Note: the PDK is modified. The flow below ran on ASAP7 with modified .lib files, in which the cells' delays, pin capacitances and power were randomly rescaled. The results are therefore not those of the original ASAP7. The other PDK files (.lef, .gds, wire RC) are unchanged.

## src/rtl/seq_pkg.sv

```systemverilog
// Shared constants and state encoding for the serial 1011 stimulus source.
// Holds the tracked pattern, default widths and the transmitter FSM states.
package seq_pkg;
    localparam int PAT_LEN = 4;
    localparam logic [PAT_LEN-1:0] PATTERN = 4'b1011;

    localparam int DEF_W     = 16;
    localparam int DEF_LEN_W = 5;
    localparam int DEF_CNT_W = 8;

    typedef enum logic {
        IDLE  = 1'b0,
        SHIFT = 1'b1
    } state_t;
endpackage

```

## src/rtl/pattern_tracker.sv

```systemverilog
// Golden Mealy model of overlapping PATTERN detection on a gapped bit stream.
// match is combinational on the current bit; count saturates instead of wrapping.
module pattern_tracker
    import seq_pkg::*;
#(
    parameter int CNT_W = DEF_CNT_W
) (
    input  logic             clk,
    input  logic             reset,
    input  logic             bit_in,
    input  logic             bit_valid,
    output logic             match,
    output logic [CNT_W-1:0] count
);
    logic [PAT_LEN-2:0] hist_q, hist_d;
    logic [CNT_W-1:0]   cnt_q, cnt_d;

    assign match = bit_valid && ({hist_q, bit_in} == PATTERN);
    assign count = cnt_q;

    // History only advances on valid bits, so idle gaps keep the pattern alive.
    always_comb begin
        hist_d = hist_q;
        cnt_d  = cnt_q;
        if (bit_valid) begin
            hist_d = {hist_q[PAT_LEN-3:0], bit_in};
        end
        if (match && (cnt_q != '1)) begin
            cnt_d = cnt_q + 1'b1;
        end
    end

    always_ff @(posedge clk) begin
        if (reset) begin
            hist_q <= '0;
            cnt_q  <= '0;
        end else begin
            hist_q <= hist_d;
            cnt_q  <= cnt_d;
        end
    end
endmodule

```

## src/rtl/sequence_transmitter.sv

```systemverilog
// Shifts the low len bits of data out MSB-first on x, first bit one cycle after load.
// Loads arriving while busy are dropped; expect_y/match_cnt come from the embedded tracker.
module sequence_transmitter
    import seq_pkg::*;
#(
    parameter int W     = DEF_W,
    parameter int LEN_W = DEF_LEN_W,
    parameter int CNT_W = DEF_CNT_W
) (
    input  logic             clk,
    input  logic             reset,
    input  logic             load,
    input  logic [W-1:0]     data,
    input  logic [LEN_W-1:0] len,
    output logic             busy,
    output logic             x,
    output logic             x_valid,
    output logic             done,
    output logic             expect_y,
    output logic [CNT_W-1:0] match_cnt
);
    state_t           state_q, state_d;
    logic [W-1:0]     shreg_q, shreg_d;
    logic [LEN_W-1:0] bitcnt_q, bitcnt_d;
    logic [LEN_W-1:0] len_eff;
    logic             accept;
    logic             last_bit;

    assign len_eff  = (len > LEN_W'(W)) ? LEN_W'(W) : len;
    assign accept   = (state_q == IDLE) && load && (len != '0);
    assign last_bit = (bitcnt_q == LEN_W'(1));

    always_ff @(posedge clk) begin
        if (reset) begin
            state_q <= IDLE;
        end else begin
            state_q <= state_d;
        end
    end

    always_comb begin
        state_d = state_q;
        case (state_q)
            IDLE:    if (accept)   state_d = SHIFT;
            SHIFT:   if (last_bit) state_d = IDLE;
            default: state_d = IDLE;
        endcase
    end

    // Left-align the frame so the MSB of the shift register is always the next bit.
    always_comb begin
        shreg_d  = shreg_q;
        bitcnt_d = bitcnt_q;
        if (accept) begin
            shreg_d  = data << (LEN_W'(W) - len_eff);
            bitcnt_d = len_eff;
        end else if (state_q == SHIFT) begin
            shreg_d  = {shreg_q[W-2:0], 1'b0};
            bitcnt_d = bitcnt_q - 1'b1;
        end
    end

    always_ff @(posedge clk) begin
        if (reset) begin
            shreg_q  <= '0;
            bitcnt_q <= '0;
        end else begin
            shreg_q  <= shreg_d;
            bitcnt_q <= bitcnt_d;
        end
    end

    always_comb begin
        busy    = 1'b0;
        x       = 1'b0;
        x_valid = 1'b0;
        done    = 1'b0;
        if (state_q == SHIFT) begin
            busy    = 1'b1;
            x       = shreg_q[W-1];
            x_valid = 1'b1;
            done    = last_bit;
        end
    end

    pattern_tracker #(
        .CNT_W(CNT_W)
    ) u_tracker (
        .clk      (clk),
        .reset    (reset),
        .bit_in   (x),
        .bit_valid(x_valid),
        .match    (expect_y),
        .count    (match_cnt)
    );
endmodule

```

## config.mk

```make
export PLATFORM = asap7
export DESIGN_NAME = sequence_transmitter
export DESIGN_NICKNAME = d
export VERILOG_FILES = /design/src/rtl/seq_pkg.sv /design/src/rtl/pattern_tracker.sv /design/src/rtl/sequence_transmitter.sv
export SDC_FILE = /design/constraint.sdc
export NUM_CORES = 1
export LEC_CHECK = 0
export ABC_AREA = 1
export BC_NLDM_LIB_FILES = /design/modified/asap7sc7p5t_AO_RVT_FF_nldm_211120.lib /design/modified/asap7sc7p5t_INVBUF_RVT_FF_nldm_220122.lib /design/modified/asap7sc7p5t_OA_RVT_FF_nldm_211120.lib /design/modified/asap7sc7p5t_SIMPLE_RVT_FF_nldm_211120.lib /design/modified/asap7sc7p5t_SEQ_RVT_FF_nldm_220123.lib
export BUFFER_PORTS_ARGS = -buffer_cell BUFx2_ASAP7_75t_R
export CORE_MARGIN = 1
export CORE_UTILIZATION = 35
export CORNER = BC
export CTS_CLUSTER_DIAMETER = 10
export CTS_CLUSTER_SIZE = 40
export DETAILED_ROUTE_END_ITERATION = 12
export GPL_TIMING_DRIVEN = 0
export MAX_ROUTING_LAYER = M5
export SETUP_SLACK_MARGIN = 15.0
export SYNTH_ARGS = -nofsm -noshare
export SYNTH_HDL_FRONTEND = slang
export SYNTH_SLANG_ARGS = --single-unit
export TNS_END_PERCENT = 100
```

## constraint.sdc

```tcl
# times in ps, capacitances in fF
create_clock -name clk -period 230 [get_ports clk]
set_input_delay 23 -clock clk [delete_from_list [all_inputs] [get_ports clk]]
set_output_delay 23 -clock clk [all_outputs]
set_load 2 [all_outputs]
```

## asap7_excerpts/config.mk

```make
# Excerpt of asap7/config.mk
# A value set with ?= is a default, which the design's own settings replace.
export DONT_USE_CELLS          = *x1p*_ASAP7* *xp*_ASAP7*
export DONT_USE_CELLS          += SDF* ICG*
export IO_PLACER_H             ?= M4
export IO_PLACER_V             ?= M5
export PLACE_DENSITY ?= 0.60
export MIN_ROUTING_LAYER       ?= M2
export MIN_CLK_ROUTING_LAYER   ?= M4
export MAX_ROUTING_LAYER       ?= M7
```

## asap7_excerpts/tech.lef

```lef
# Excerpt of asap7/lef/asap7_tech_1x_201209.lef
LAYER M1
  TYPE ROUTING ;
  DIRECTION VERTICAL ;
  PITCH 0.036 ;
  WIDTH 0.018 ;
END M1
LAYER M2
  TYPE ROUTING ;
  DIRECTION HORIZONTAL ;
  WIDTH 0.018 ;
  PITCH 0.045 0.036 ;
END M2
LAYER M3
  TYPE ROUTING ;
  DIRECTION VERTICAL ;
  PITCH 0.036 ;
  WIDTH 0.018 ;
END M3
LAYER M4
  TYPE ROUTING ;
  DIRECTION HORIZONTAL ;
  PITCH 0.048 ;
  WIDTH 0.024 ;
END M4
LAYER M5
  TYPE ROUTING ;
  DIRECTION VERTICAL ;
  PITCH 0.048 ;
  WIDTH 0.024 ;
END M5
LAYER M6
  TYPE ROUTING ;
  DIRECTION HORIZONTAL ;
  PITCH 0.064 ;
  WIDTH 0.032 ;
END M6
LAYER M7
  TYPE ROUTING ;
  DIRECTION VERTICAL ;
  PITCH 0.064 ;
  WIDTH 0.032 ;
  TYPE ROUTING ;
  DIRECTION VERTICAL ;
END M7
# Excerpt of asap7/lef/asap7sc7p5t_28_R_1x_220121a.lef
SITE asap7sc7p5t
  CLASS CORE ;
  SIZE 0.054 BY 0.270 ;
END asap7sc7p5t
```

## asap7_excerpts/setRC.tcl

```tcl
# Excerpt of asap7/setRC.tcl
# Resistance in kohm and capacitance in fF, per um of wire. Final timing uses extracted values instead.
set_layer_rc -layer M2 -resistance 4.62311E-02 -capacitance 1.84542E-01
set_layer_rc -layer M3 -resistance 3.63251E-02 -capacitance 1.53955E-01
set_layer_rc -layer M4 -resistance 2.03083E-02 -capacitance 1.89434E-01
set_layer_rc -layer M5 -resistance 1.93005E-02 -capacitance 1.71593E-01
set_layer_rc -layer M6 -resistance 1.18619E-02 -capacitance 1.76146E-01
set_layer_rc -layer M7 -resistance 1.25311E-02 -capacitance 1.47030E-01
set_wire_rc -signal -resistance 3.23151E-02 -capacitance 1.73323E-01
set_wire_rc -clock -resistance 5.13971E-02 -capacitance 1.44549E-01
```

## asap7_excerpts/modified/cells.lib

```liberty
/* modified .lib (not the original values) */
/* Excerpt of the modified library that the flow read. It holds, for a selection of cell families,
   the type with the most instances after synthesis. Some cells of the worst setup path after layout
   are included. Some of that path's arcs have their delay table, with only the index points near
   the path's slews and loads. Where several tables fit an arc's edges, the slowest sets its delay;
   tables that set no delay on this path are left out. The other tables are samples, cut to their
   first index points. Units and nominal conditions, the same in each file, are given once. Other
   cells, attributes and tables are omitted. */
/* /design/modified/asap7sc7p5t_AO_RVT_FF_nldm_211120.lib (modified) */
library (asap7sc7p5t_AO_RVT_FF_nldm_211120) {
  delay_model : table_lookup;
  capacitive_load_unit (1,ff);
  leakage_power_unit : "1pW";
  time_unit : "1ps";
  voltage_unit : "1V";
  nom_voltage : 0.77;
  lu_table_template (delay_template_7x7_x1) {
    variable_1 : input_net_transition;
    variable_2 : total_output_net_capacitance;
  }
  power_lut_template (power_template_7x7_x1) {
    variable_1 : input_transition_time;
    variable_2 : total_output_net_capacitance;
  }
  cell (AO21x1_ASAP7_75t_R) {
    area : 0.08748;
    leakage_power () {
      value : 92.6771;
    }
    pin (Y) {
      direction : output;
      function : "(A1 * A2) + (B)";
      timing () {
        related_pin : "A2";
        timing_sense : positive_unate;
        timing_type : combinational;
        cell_fall (delay_template_7x7_x1) {
          index_1 ("10, 20");
          index_2 ("0.72, 1.44");
          values ( \
            "18.7674, 21.4919", \
            "22.0385, 24.8012" \
          );
        }
      }
      internal_power () {
        related_pin : "B";
        when : "(!A1 * !A2)";
        rise_power (power_template_7x7_x1) {
          index_1 ("5, 10, 20");
          index_2 ("0.72, 1.44, 2.88");
          values ( \
            "0.0822116, 0.0860792, 0.0894333", \
            "0.0782641, 0.0814466, 0.0849182", \
            "0.0759528, 0.0788377, 0.082504" \
          );
        }
      }
    }
    pin (A1) {
      direction : input;
      capacitance : 0.607608;
    }
    pin (A2) {
      direction : input;
      capacitance : 0.62149;
    }
    pin (B) {
      direction : input;
      capacitance : 0.621774;
    }
  }
}
/* /design/modified/asap7sc7p5t_INVBUF_RVT_FF_nldm_220122.lib (modified) */
library (asap7sc7p5t_INVBUF_RVT_FF_nldm_211120) {
  lu_table_template (delay_template_7x7_x1) {
    variable_1 : input_net_transition;
    variable_2 : total_output_net_capacitance;
  }
  cell (BUFx2_ASAP7_75t_R) {
    area : 0.0729;
    leakage_power () {
      value : 111.333;
    }
    pin (Y) {
      direction : output;
      function : "A";
    }
    pin (A) {
      direction : input;
      capacitance : 0.836711;
    }
  }
  cell (BUFx6f_ASAP7_75t_R) {
    area : 0.1458;
    pin (Y) {
      direction : output;
      function : "A";
      timing () {
        related_pin : "A";
        timing_sense : positive_unate;
        timing_type : combinational;
        cell_fall (delay_template_7x7_x1) {
          index_1 ("10, 20, 40, 80");
          index_2 ("2.88, 5.76");
          values ( \
            "18.3102, 20.5282", \
            "22.5236, 24.776", \
            "28.5709, 30.9483", \
            "37.0534, 39.6386" \
          );
        }
      }
    }
    pin (A) {
      direction : input;
      capacitance : 1.93308;
    }
  }
  cell (INVx1_ASAP7_75t_R) {
    area : 0.04374;
    leakage_power () {
      value : 28.3761;
    }
    pin (Y) {
      direction : output;
      function : "!A";
    }
    pin (A) {
      direction : input;
      capacitance : 0.793111;
    }
  }
  cell (INVx2_ASAP7_75t_R) {
    area : 0.05832;
    pin (Y) {
      direction : output;
      function : "!A";
      timing () {
        related_pin : "A";
        timing_sense : negative_unate;
        timing_type : combinational;
        cell_fall (delay_template_7x7_x1) {
          index_1 ("10, 20, 40");
          index_2 ("2.88, 5.76, 11.52");
          values ( \
            "7.08424, 10.2641, 16.4627", \
            "9.058, 13.0189, 19.3295", \
            "11.6176, 16.9063, 24.8257" \
          );
        }
      }
    }
    pin (A) {
      direction : input;
      capacitance : 1.53172;
    }
  }
}
/* /design/modified/asap7sc7p5t_OA_RVT_FF_nldm_211120.lib (modified) */
library (asap7sc7p5t_OA_RVT_FF_nldm_211120) {
  lu_table_template (delay_template_7x7_x1) {
    variable_1 : input_net_transition;
    variable_2 : total_output_net_capacitance;
  }
  power_lut_template (power_template_7x7_x1) {
    variable_1 : input_transition_time;
    variable_2 : total_output_net_capacitance;
  }
  cell (OAI21x1_ASAP7_75t_R) {
    area : 0.11664;
    leakage_power () {
      value : 72.3439;
    }
    pin (Y) {
      direction : output;
      function : "(!A1 * !A2) + (!B)";
      timing () {
        related_pin : "B";
        timing_sense : negative_unate;
        timing_type : combinational;
        when : "(!A1 * A2)";
        cell_fall (delay_template_7x7_x1) {
          index_1 ("10, 20, 40");
          index_2 ("0.72, 1.44, 2.88, 5.76");
          values ( \
            "7.47275, 8.99256, 11.8058, 17.4373", \
            "9.28314, 11.2693, 14.6241, 20.3397", \
            "11.621, 14.214, 18.5828, 25.7464" \
          );
        }
      }
      internal_power () {
        related_pin : "B";
        when : "(!A1 * A2)";
        rise_power (power_template_7x7_x1) {
          index_1 ("5, 10, 20");
          index_2 ("0.72, 1.44, 2.88");
          values ( \
            "0.354181, 0.36103, 0.370555", \
            "0.345977, 0.350109, 0.358841", \
            "0.346075, 0.349211, 0.352478" \
          );
        }
      }
    }
    pin (A1) {
      direction : input;
      capacitance : 1.20203;
    }
    pin (A2) {
      direction : input;
      capacitance : 1.04655;
    }
    pin (B) {
      direction : input;
      capacitance : 1.33752;
    }
  }
}
/* /design/modified/asap7sc7p5t_SIMPLE_RVT_FF_nldm_211120.lib (modified) */
library (asap7sc7p5t_SIMPLE_RVT_FF_nldm_250407) {
  lu_table_template (delay_template_7x7) {
    variable_1 : input_net_transition;
    variable_2 : total_output_net_capacitance;
  }
  cell (AND2x4_ASAP7_75t_R) {
    area : 0.1458;
    pin (Y) {
      direction : output;
      function : "(A * B)";
      timing () {
        related_pin : "A";
        timing_sense : positive_unate;
        timing_type : combinational;
        cell_rise (delay_template_7x7) {
          index_1 ("5, 10");
          index_2 ("2.88, 5.76, 11.52");
          values ( \
            "21.3802, 25.153, 31.665", \
            "22.852, 26.6255, 33.1406" \
          );
        }
      }
    }
    pin (A) {
      direction : input;
      capacitance : 1.29753;
    }
    pin (B) {
      direction : input;
      capacitance : 1.25039;
    }
  }
  cell (AND3x1_ASAP7_75t_R) {
    area : 0.08748;
    cell_leakage_power : 71.5754;
    leakage_power () {
      value : 71.5754;
    }
    pin (Y) {
      direction : output;
      function : "(A * B * C)";
    }
    pin (A) {
      direction : input;
      capacitance : 0.75132;
    }
    pin (B) {
      direction : input;
      capacitance : 0.704314;
    }
    pin (C) {
      direction : input;
      capacitance : 0.74223;
    }
  }
  cell (NAND2x1_ASAP7_75t_R) {
    area : 0.08748;
    cell_leakage_power : 67.9112;
    leakage_power () {
      value : 67.9112;
    }
    pin (Y) {
      direction : output;
      function : "(!A) + (!B)";
    }
    pin (A) {
      direction : input;
      capacitance : 1.04661;
    }
    pin (B) {
      direction : input;
      capacitance : 1.04813;
    }
  }
  cell (NAND2x2_ASAP7_75t_R) {
    area : 0.1458;
    pin (Y) {
      direction : output;
      function : "(!A) + (!B)";
      timing () {
        related_pin : "B";
        timing_sense : negative_unate;
        timing_type : combinational;
        cell_rise (delay_template_7x7) {
          index_1 ("10, 20");
          index_2 ("2.88, 5.76");
          values ( \
            "15.4645, 21.6393", \
            "19.9658, 26.8237" \
          );
        }
      }
    }
    pin (A) {
      direction : input;
      capacitance : 2.03612;
    }
    pin (B) {
      direction : input;
      capacitance : 2.15511;
    }
  }
  cell (NOR2x1_ASAP7_75t_R) {
    area : 0.08748;
    cell_leakage_power : 35.7809;
    leakage_power () {
      value : 35.7809;
    }
    pin (Y) {
      direction : output;
      function : "(!A * !B)";
      timing () {
        related_pin : "A";
        timing_sense : negative_unate;
        timing_type : combinational;
        cell_rise (delay_template_7x7) {
          index_1 ("5, 10, 20");
          index_2 ("0.72, 1.44");
          values ( \
            "9.54156, 12.1981", \
            "11.2554, 13.9967", \
            "13.4634, 16.7318" \
          );
        }
      }
    }
    pin (A) {
      direction : input;
      capacitance : 1.04586;
    }
    pin (B) {
      direction : input;
      capacitance : 1.06002;
    }
  }
  cell (OR4x1_ASAP7_75t_R) {
    area : 0.10206;
    cell_leakage_power : 49.8518;
    leakage_power () {
      value : 49.8518;
    }
    pin (Y) {
      direction : output;
      function : "(A) + (B) + (C) + (D)";
      timing () {
        related_pin : "A";
        timing_sense : positive_unate;
        timing_type : combinational;
        cell_rise (delay_template_7x7) {
          index_1 ("5, 10, 20");
          index_2 ("0.72, 1.44, 2.88");
          values ( \
            "8.25666, 9.96144, 13.1586", \
            "9.4364, 11.1432, 14.3498", \
            "11.0626, 12.8035, 16.0373" \
          );
        }
      }
    }
    pin (A) {
      direction : input;
      capacitance : 0.965687;
    }
    pin (B) {
      direction : input;
      capacitance : 0.902058;
    }
    pin (C) {
      direction : input;
      capacitance : 0.900131;
    }
    pin (D) {
      direction : input;
      capacitance : 0.926751;
    }
  }
  cell (XOR2x2_ASAP7_75t_R) {
    area : 0.16038;
    cell_leakage_power : 119.867;
    leakage_power () {
      value : 119.867;
    }
    pin (Y) {
      direction : output;
      function : "(A * !B) + (!A * B)";
      timing () {
        related_pin : "A";
        timing_sense : non_unate;
        timing_type : combinational;
        cell_rise (delay_template_7x7) {
          index_1 ("5, 10");
          index_2 ("1.44, 2.88");
          values ( \
            "18.7767, 20.8782", \
            "19.9694, 22.0742" \
          );
        }
      }
    }
    pin (A) {
      direction : input;
      capacitance : 1.06553;
    }
    pin (B) {
      direction : input;
      capacitance : 1.15746;
    }
  }
}
/* /design/modified/asap7sc7p5t_SEQ_RVT_FF_nldm_220123.lib (modified) */
library (asap7sc7p5t_SEQ_RVT_FF_nldm_220123) {
  lu_table_template (delay_template_7x7) {
    variable_1 : input_net_transition;
    variable_2 : total_output_net_capacitance;
  }
  power_lut_template (passive_power_template_7x1) {
    variable_1 : input_transition_time;
  }
  cell (DFFHQNx1_ASAP7_75t_R) {
    area : 0.2916;
    leakage_power () {
      value : 102.475;
    }
    pin (QN) {
      direction : output;
      function : "IQN";
    }
    pin (CLK) {
      direction : input;
      capacitance : 0.746474;
      internal_power () {
        when : "(!D * !QN)";
        fall_power (passive_power_template_7x1) {
          index_1 ("5, 10, 20");
          values ( \
            "0.664244, 0.658882, 0.65411" \
          );
        }
      }
    }
    pin (D) {
      direction : input;
      capacitance : 0.88853;
    }
    ff (IQN,IQNN) {
      clocked_on : "CLK";
      next_state : "!D";
    }
  }
  cell (DFFHQNx2_ASAP7_75t_R) {
    area : 0.30618;
    pin (QN) {
      direction : output;
      function : "IQN";
      timing () {
        related_pin : "CLK";
        timing_sense : non_unate;
        timing_type : rising_edge;
        cell_rise (delay_template_7x7) {
          index_1 ("40, 80");
          index_2 ("2.88, 5.76");
          values ( \
            "42.9586, 48.1154", \
            "47.0206, 52.1804" \
          );
        }
      }
    }
    pin (CLK) {
      direction : input;
      capacitance : 0.746401;
    }
    pin (D) {
      direction : input;
      capacitance : 0.888821;
    }
    ff (IQN,IQNN) {
      clocked_on : "CLK";
      next_state : "!D";
    }
  }
}
```

Results with the modified .lib:
* The excerpt's cells in the synthesized netlist
** Cells by type
- OAI21x1 :: count 70, total area 8.165 um^2
- INVx1 :: count 55, total area 2.406 um^2
- DFFHQNx1 :: count 33, total area 9.623 um^2
- AO21x1 :: count 28, total area 2.449 um^2
- NAND2x1 :: count 21, total area 1.837 um^2
- NOR2x1 :: count 19, total area 1.662 um^2
- OR4x1 :: count 10, total area 1.021 um^2
- BUFx2 :: count 8, total area 0.583 um^2
- AND3x1 :: count 6, total area 0.525 um^2
- INVx2 :: count 6, total area 0.350 um^2
- NAND2x2 :: count 5, total area 0.729 um^2
- BUFx6f :: count 4, total area 0.583 um^2
- XOR2x2 :: count 3, total area 0.481 um^2
- other types (18) :: count 76, total area 8.865 um^2
- all cells :: count 344, total area 39.279 um^2

* Cell delays on the worst setup path of the routed design
With extracted wires. A load is pins plus wire; the timer also models wire resistance, so a delay can differ from the table's value at that load.
** Start of the path
- Path type :: register -> register
- Launch clock arrival :: 59.8 ps
** Arcs
- DFFHQNx2 :: timing arc CLK to QN, edge in and out rise to rise, wire delay to the input 0.0 ps, input transition 41.1 ps, fanout 3, load capacitance 5.19 fF, cell delay 47.0 ps
- BUFx6f :: timing arc A to Y, edge in and out rise to rise, wire delay to the input 0.3 ps, input transition 23.6 ps, fanout 1, load capacitance 2.41 fF, cell delay 21.3 ps
- AND2x4 :: timing arc A to Y, edge in and out rise to rise, wire delay to the input 0.7 ps, input transition 9.0 ps, fanout 2, load capacitance 2.46 fF, cell delay 21.9 ps
- OAI21x1 :: timing arc B to Y, edge in and out rise to fall, wire delay to the input 0.2 ps, input transition 11.4 ps, fanout 2, load capacitance 3.75 fF, cell delay 13.8 ps
- BUFx6f :: timing arc A to Y, edge in and out fall to fall, wire delay to the input 0.3 ps, input transition 20.9 ps, fanout 2, load capacitance 3.91 fF, cell delay 23.4 ps
- NAND2x2 :: timing arc B to Y, edge in and out fall to rise, wire delay to the input 0.6 ps, input transition 10.1 ps, fanout 2, load capacitance 3.20 fF, cell delay 16.1 ps
- INVx2 :: timing arc A to Y, edge in and out rise to fall, wire delay to the input 0.2 ps, input transition 23.9 ps, fanout 4, load capacitance 5.58 fF, cell delay 13.3 ps
- BUFx6f :: timing arc A to Y, edge in and out fall to fall, wire delay to the input 0.3 ps, input transition 17.8 ps, fanout 5, load capacitance 4.31 fF, cell delay 22.6 ps
- AO21x1 :: timing arc A2 to Y, edge in and out fall to fall, wire delay to the input 0.2 ps, input transition 10.2 ps, fanout 1, load capacitance 0.89 fF, cell delay 19.5 ps
- INVx1 :: timing arc A to Y, edge in and out fall to rise, wire delay to the input 0.1 ps, input transition 10.6 ps, fanout 1, load capacitance 1.39 fF, cell delay 8.0 ps
- OAI21x1 :: timing arc B to Y, edge in and out rise to fall, wire delay to the input 0.1 ps, input transition 10.3 ps, fanout 1, load capacitance 1.57 fF, cell delay 9.3 ps
- INVx2 :: timing arc A to Y, edge in and out fall to rise, wire delay to the input 0.1 ps, input transition 12.0 ps, fanout 1, load capacitance 0.93 fF, cell delay 5.3 ps
** End of the path
- Data arrival time :: 284.6 ps
- Required time :: 283.4 ps
- Slack :: -1.1 ps

Results with the modified .lib:
==> qor.csv <==
metric,value,unit
Combinational Power Share,0.419,
largest net degree at the start of global routing,11,
Max Fclk,4.33,GHz
register clock-pin slew on the reported worst setup and hold paths,42,ps
IO Count,37,
Yosys reg bits,33,
"commonest cells after routing, fill and taps aside","70 x OAI21x1, 53 x INVx1, 42 x BUFx2",
status,"complete, but fails checks",
Worst Hold Class,input port to flop,
Die H,12.6,um
GP Congestion,0.584,
Slew @ Worst Pin,85.3,ps
clock sink count,33,
vias in the first global route,2804,
CTS Root Cell,BUFx2,
crit path capture type,flop,
NetSw,0.000294,W
Final period util,1.00,
max-slew violations,0,
Reg power frac,0.380,
Overflow after GRT,0,
Worst Path Max Fanout,5,
CTS Buffer Depth,2,
WS Path Type,flop to flop,
"Slowest-stage cell, CP",DFFHQNx2,
Die X,12.6,um
Pleak,25.0,nW
starting density of the core,0.364,
clock share of power,0.201,
antenna-violating nets left,0,
IO Port Bufs,35,
"Setup violations, final",1,
Mean Syn Cell Area,0.114,sq um
worst IR drop on VDD,6130,uV
Cell Rows,38,
Synth area leader,DFFHQNx1,
n_diodes,0,
P&R area growth vs syn,18.6,%
Avg WL per Cell,1.72,um
Setup WS post-layout,-1.15,ps
cell count after synthesis,344,
"Seq/Total Area, Yosys",0.245,
Mapped Nets,368,
"FFs w/ async S/R, synth",0,
CP cell instances,BUFx6f > AND2x4 > OAI21x1 > BUFx6f > NAND2x2 > INVx2 > BUFx6f > AO21x1 > INVx1 > OAI21x1 > INVx2,
vias post-DR,2915,
Yosys top cell area share,0.245,
GRT Total Usage,0.0840,
share of layout cells above drive strength 1,0.316,
RSZ-0062 raised after global routing,yes,
Synth Warn #,1,
Core ar.,108,sq um
CTS buffer count,5,
Routed WL,819,um
DP Area,44.2,sq um
WP data required,283,ps
Critical Path Source Type,flop,
synthesized area,39.3,sq um
Slew HR,0.733,
total power,0.000624,W
placed wire-length estimate,656,um
switch share,0.471,
placed insts,455,
drt pass-1 iters,3,
clock latency on the worst-skew pair,61,ps
DR iter-0 viols,28,
Post-Layout Cell Count,475,
Final Instance Area,46.6,sq um
H-tree depth,2,
Final Util,0.431,
Nets,422,
cell mode on critical path,BUFx6f,
"most common cell after layout, fill and taps aside",OAI21x1,
Vias/cell,6.14,
post-route minimum period,231,ps
global-route wire length before repair,1360,um
internal power,0.000330,W
failing checks,negative setup slack,
Critical Path Max Stage Delay,47,ps
area of the die,159,sq um
Yosys cell types,31,
ys flop type,DFFHQNx1,
CTS tree,done,
Final Hold Fails,0,
Clock Skew,5.13,ps
Remaining DRCs,0,
hold slack,2.72,ps
PwrDens,13400,nW/um^2
largest cells by area after synthesis,"DFFHQNx1 24%, OAI21x1 21%, AO21x1 6.2%, AOI21x1 6.2%, INVx1 6.1%",
max cap viols,0,
Critical Path AT,285,ps
-- cells by family after synthesis --
family                 count (synthesis)  synth area share
AO/OA/AOI/OAI                        141             0.402
flip-flops                            33             0.245
AND/OR/NAND/NOR                       84             0.206
buffers and inverters                 81             0.127
XOR/XNOR                               5            0.0204
-- registers in the layout, summed over array words and instances (netlist names) --
name	cells
shreg_q	16
bitcnt_q	5
state_q	1
u_tracker.count	8
u_tracker.hist_q	3
-- layer usage --
metal	track usage	vias up	routed length, um
M1	-	1248	-
M2	0.165	1553	385
M3	0.126	103	384
M4	0.0108	11	37
M5	0.0117	0	12
M6	-	0	0
M7	-	-	0
-- path summary, 6_finish.rpt --
kind | from | endpoint | slack, ps | cells past startpoint
worst min register to register | u_tracker.hist_q[1] | u_tracker.hist_q[2] | 39 | 1
worst max register to register | state_q | shreg_q[11] | -1 | 11
worst max-delay path | state_q | shreg_q[11] | -1 | 11
worst min-delay path | reset | u_tracker.hist_q[1] | 3 | 3
-- repair_timing --
action,CTS,global route
pin swaps,9,6
gates resized for setup,27,2
setup buffers,8,2
setup endpoints to repair,16,26
hold endpoints to repair,1,0
gates cloned,1,0
hold buffers,1,0
-- synthesized netlist by cell type (4+ instances only) --
| library cell | n |
|---|---|
| BUFx3 | 4 |
| INVx2 | 6 |
| NAND2x1 | 21 |
| AOI21x1 | 21 |
| OAI22x1 | 5 |
| AO21x1 | 28 |
| INVx1 | 55 |
| NAND2x2 | 5 |
| OR3x1 | 6 |
| OR2x2 | 8 |
| OR4x1 | 10 |
| DFFHQNx1 | 33 |
| BUFx6f | 4 |
| NOR2x1 | 19 |
| OA21x2 | 11 |
| AND3x1 | 6 |
| AND2x2 | 4 |
| OAI21x1 | 70 |
| BUFx2 | 8 |
-- worst max-delay path: cells and delay by family, from the launching register on --
family,cells,cell delay [ps]
DFF,1,47
and+or+nand+nor,2,38
buffers and inverters,6,94
AOI/OAI and AO/OA,3,43
-- power groups by stage --
stage          sequential (W)  clock (W)  combinational [W]
6_report             0.000237   0.000125           0.000261
2_1_floorplan        0.000242          0           0.000209
4_1_cts              0.000237   0.000127           0.000260
5_1_grt              0.000238   0.000134           0.000276
3_5_place_dp         0.000244          0           0.000242
3_3_place_gp         0.000244          0           0.000241
-- metrics by stage --
stage	setup TNS [ps]	setup slack, ps
6_report	-1.15	-1.15
5_1_grt	-53.6	-8.04
4_1_cts	-3.99	-2.08
3_5_place_dp	-82.4	-12.0
3_3_place_gp	-74.6	-11.2
2_1_floorplan	0	15.9
-- area by class of cell --
class,count,area [sq um]
Clock buffer,5,0.365
Timing Repair Buffer,47,3.88
Clock inverter,3,0.190
Buffer,18,2.35
Sequential cell,33,9.64
Multi-Input combinational cell,230,24.9
Inverter,63,3.02
Tap cell,76,2.22
Fill cell,582,61.5
Note: power is estimated with default switching activity, not from simulation.
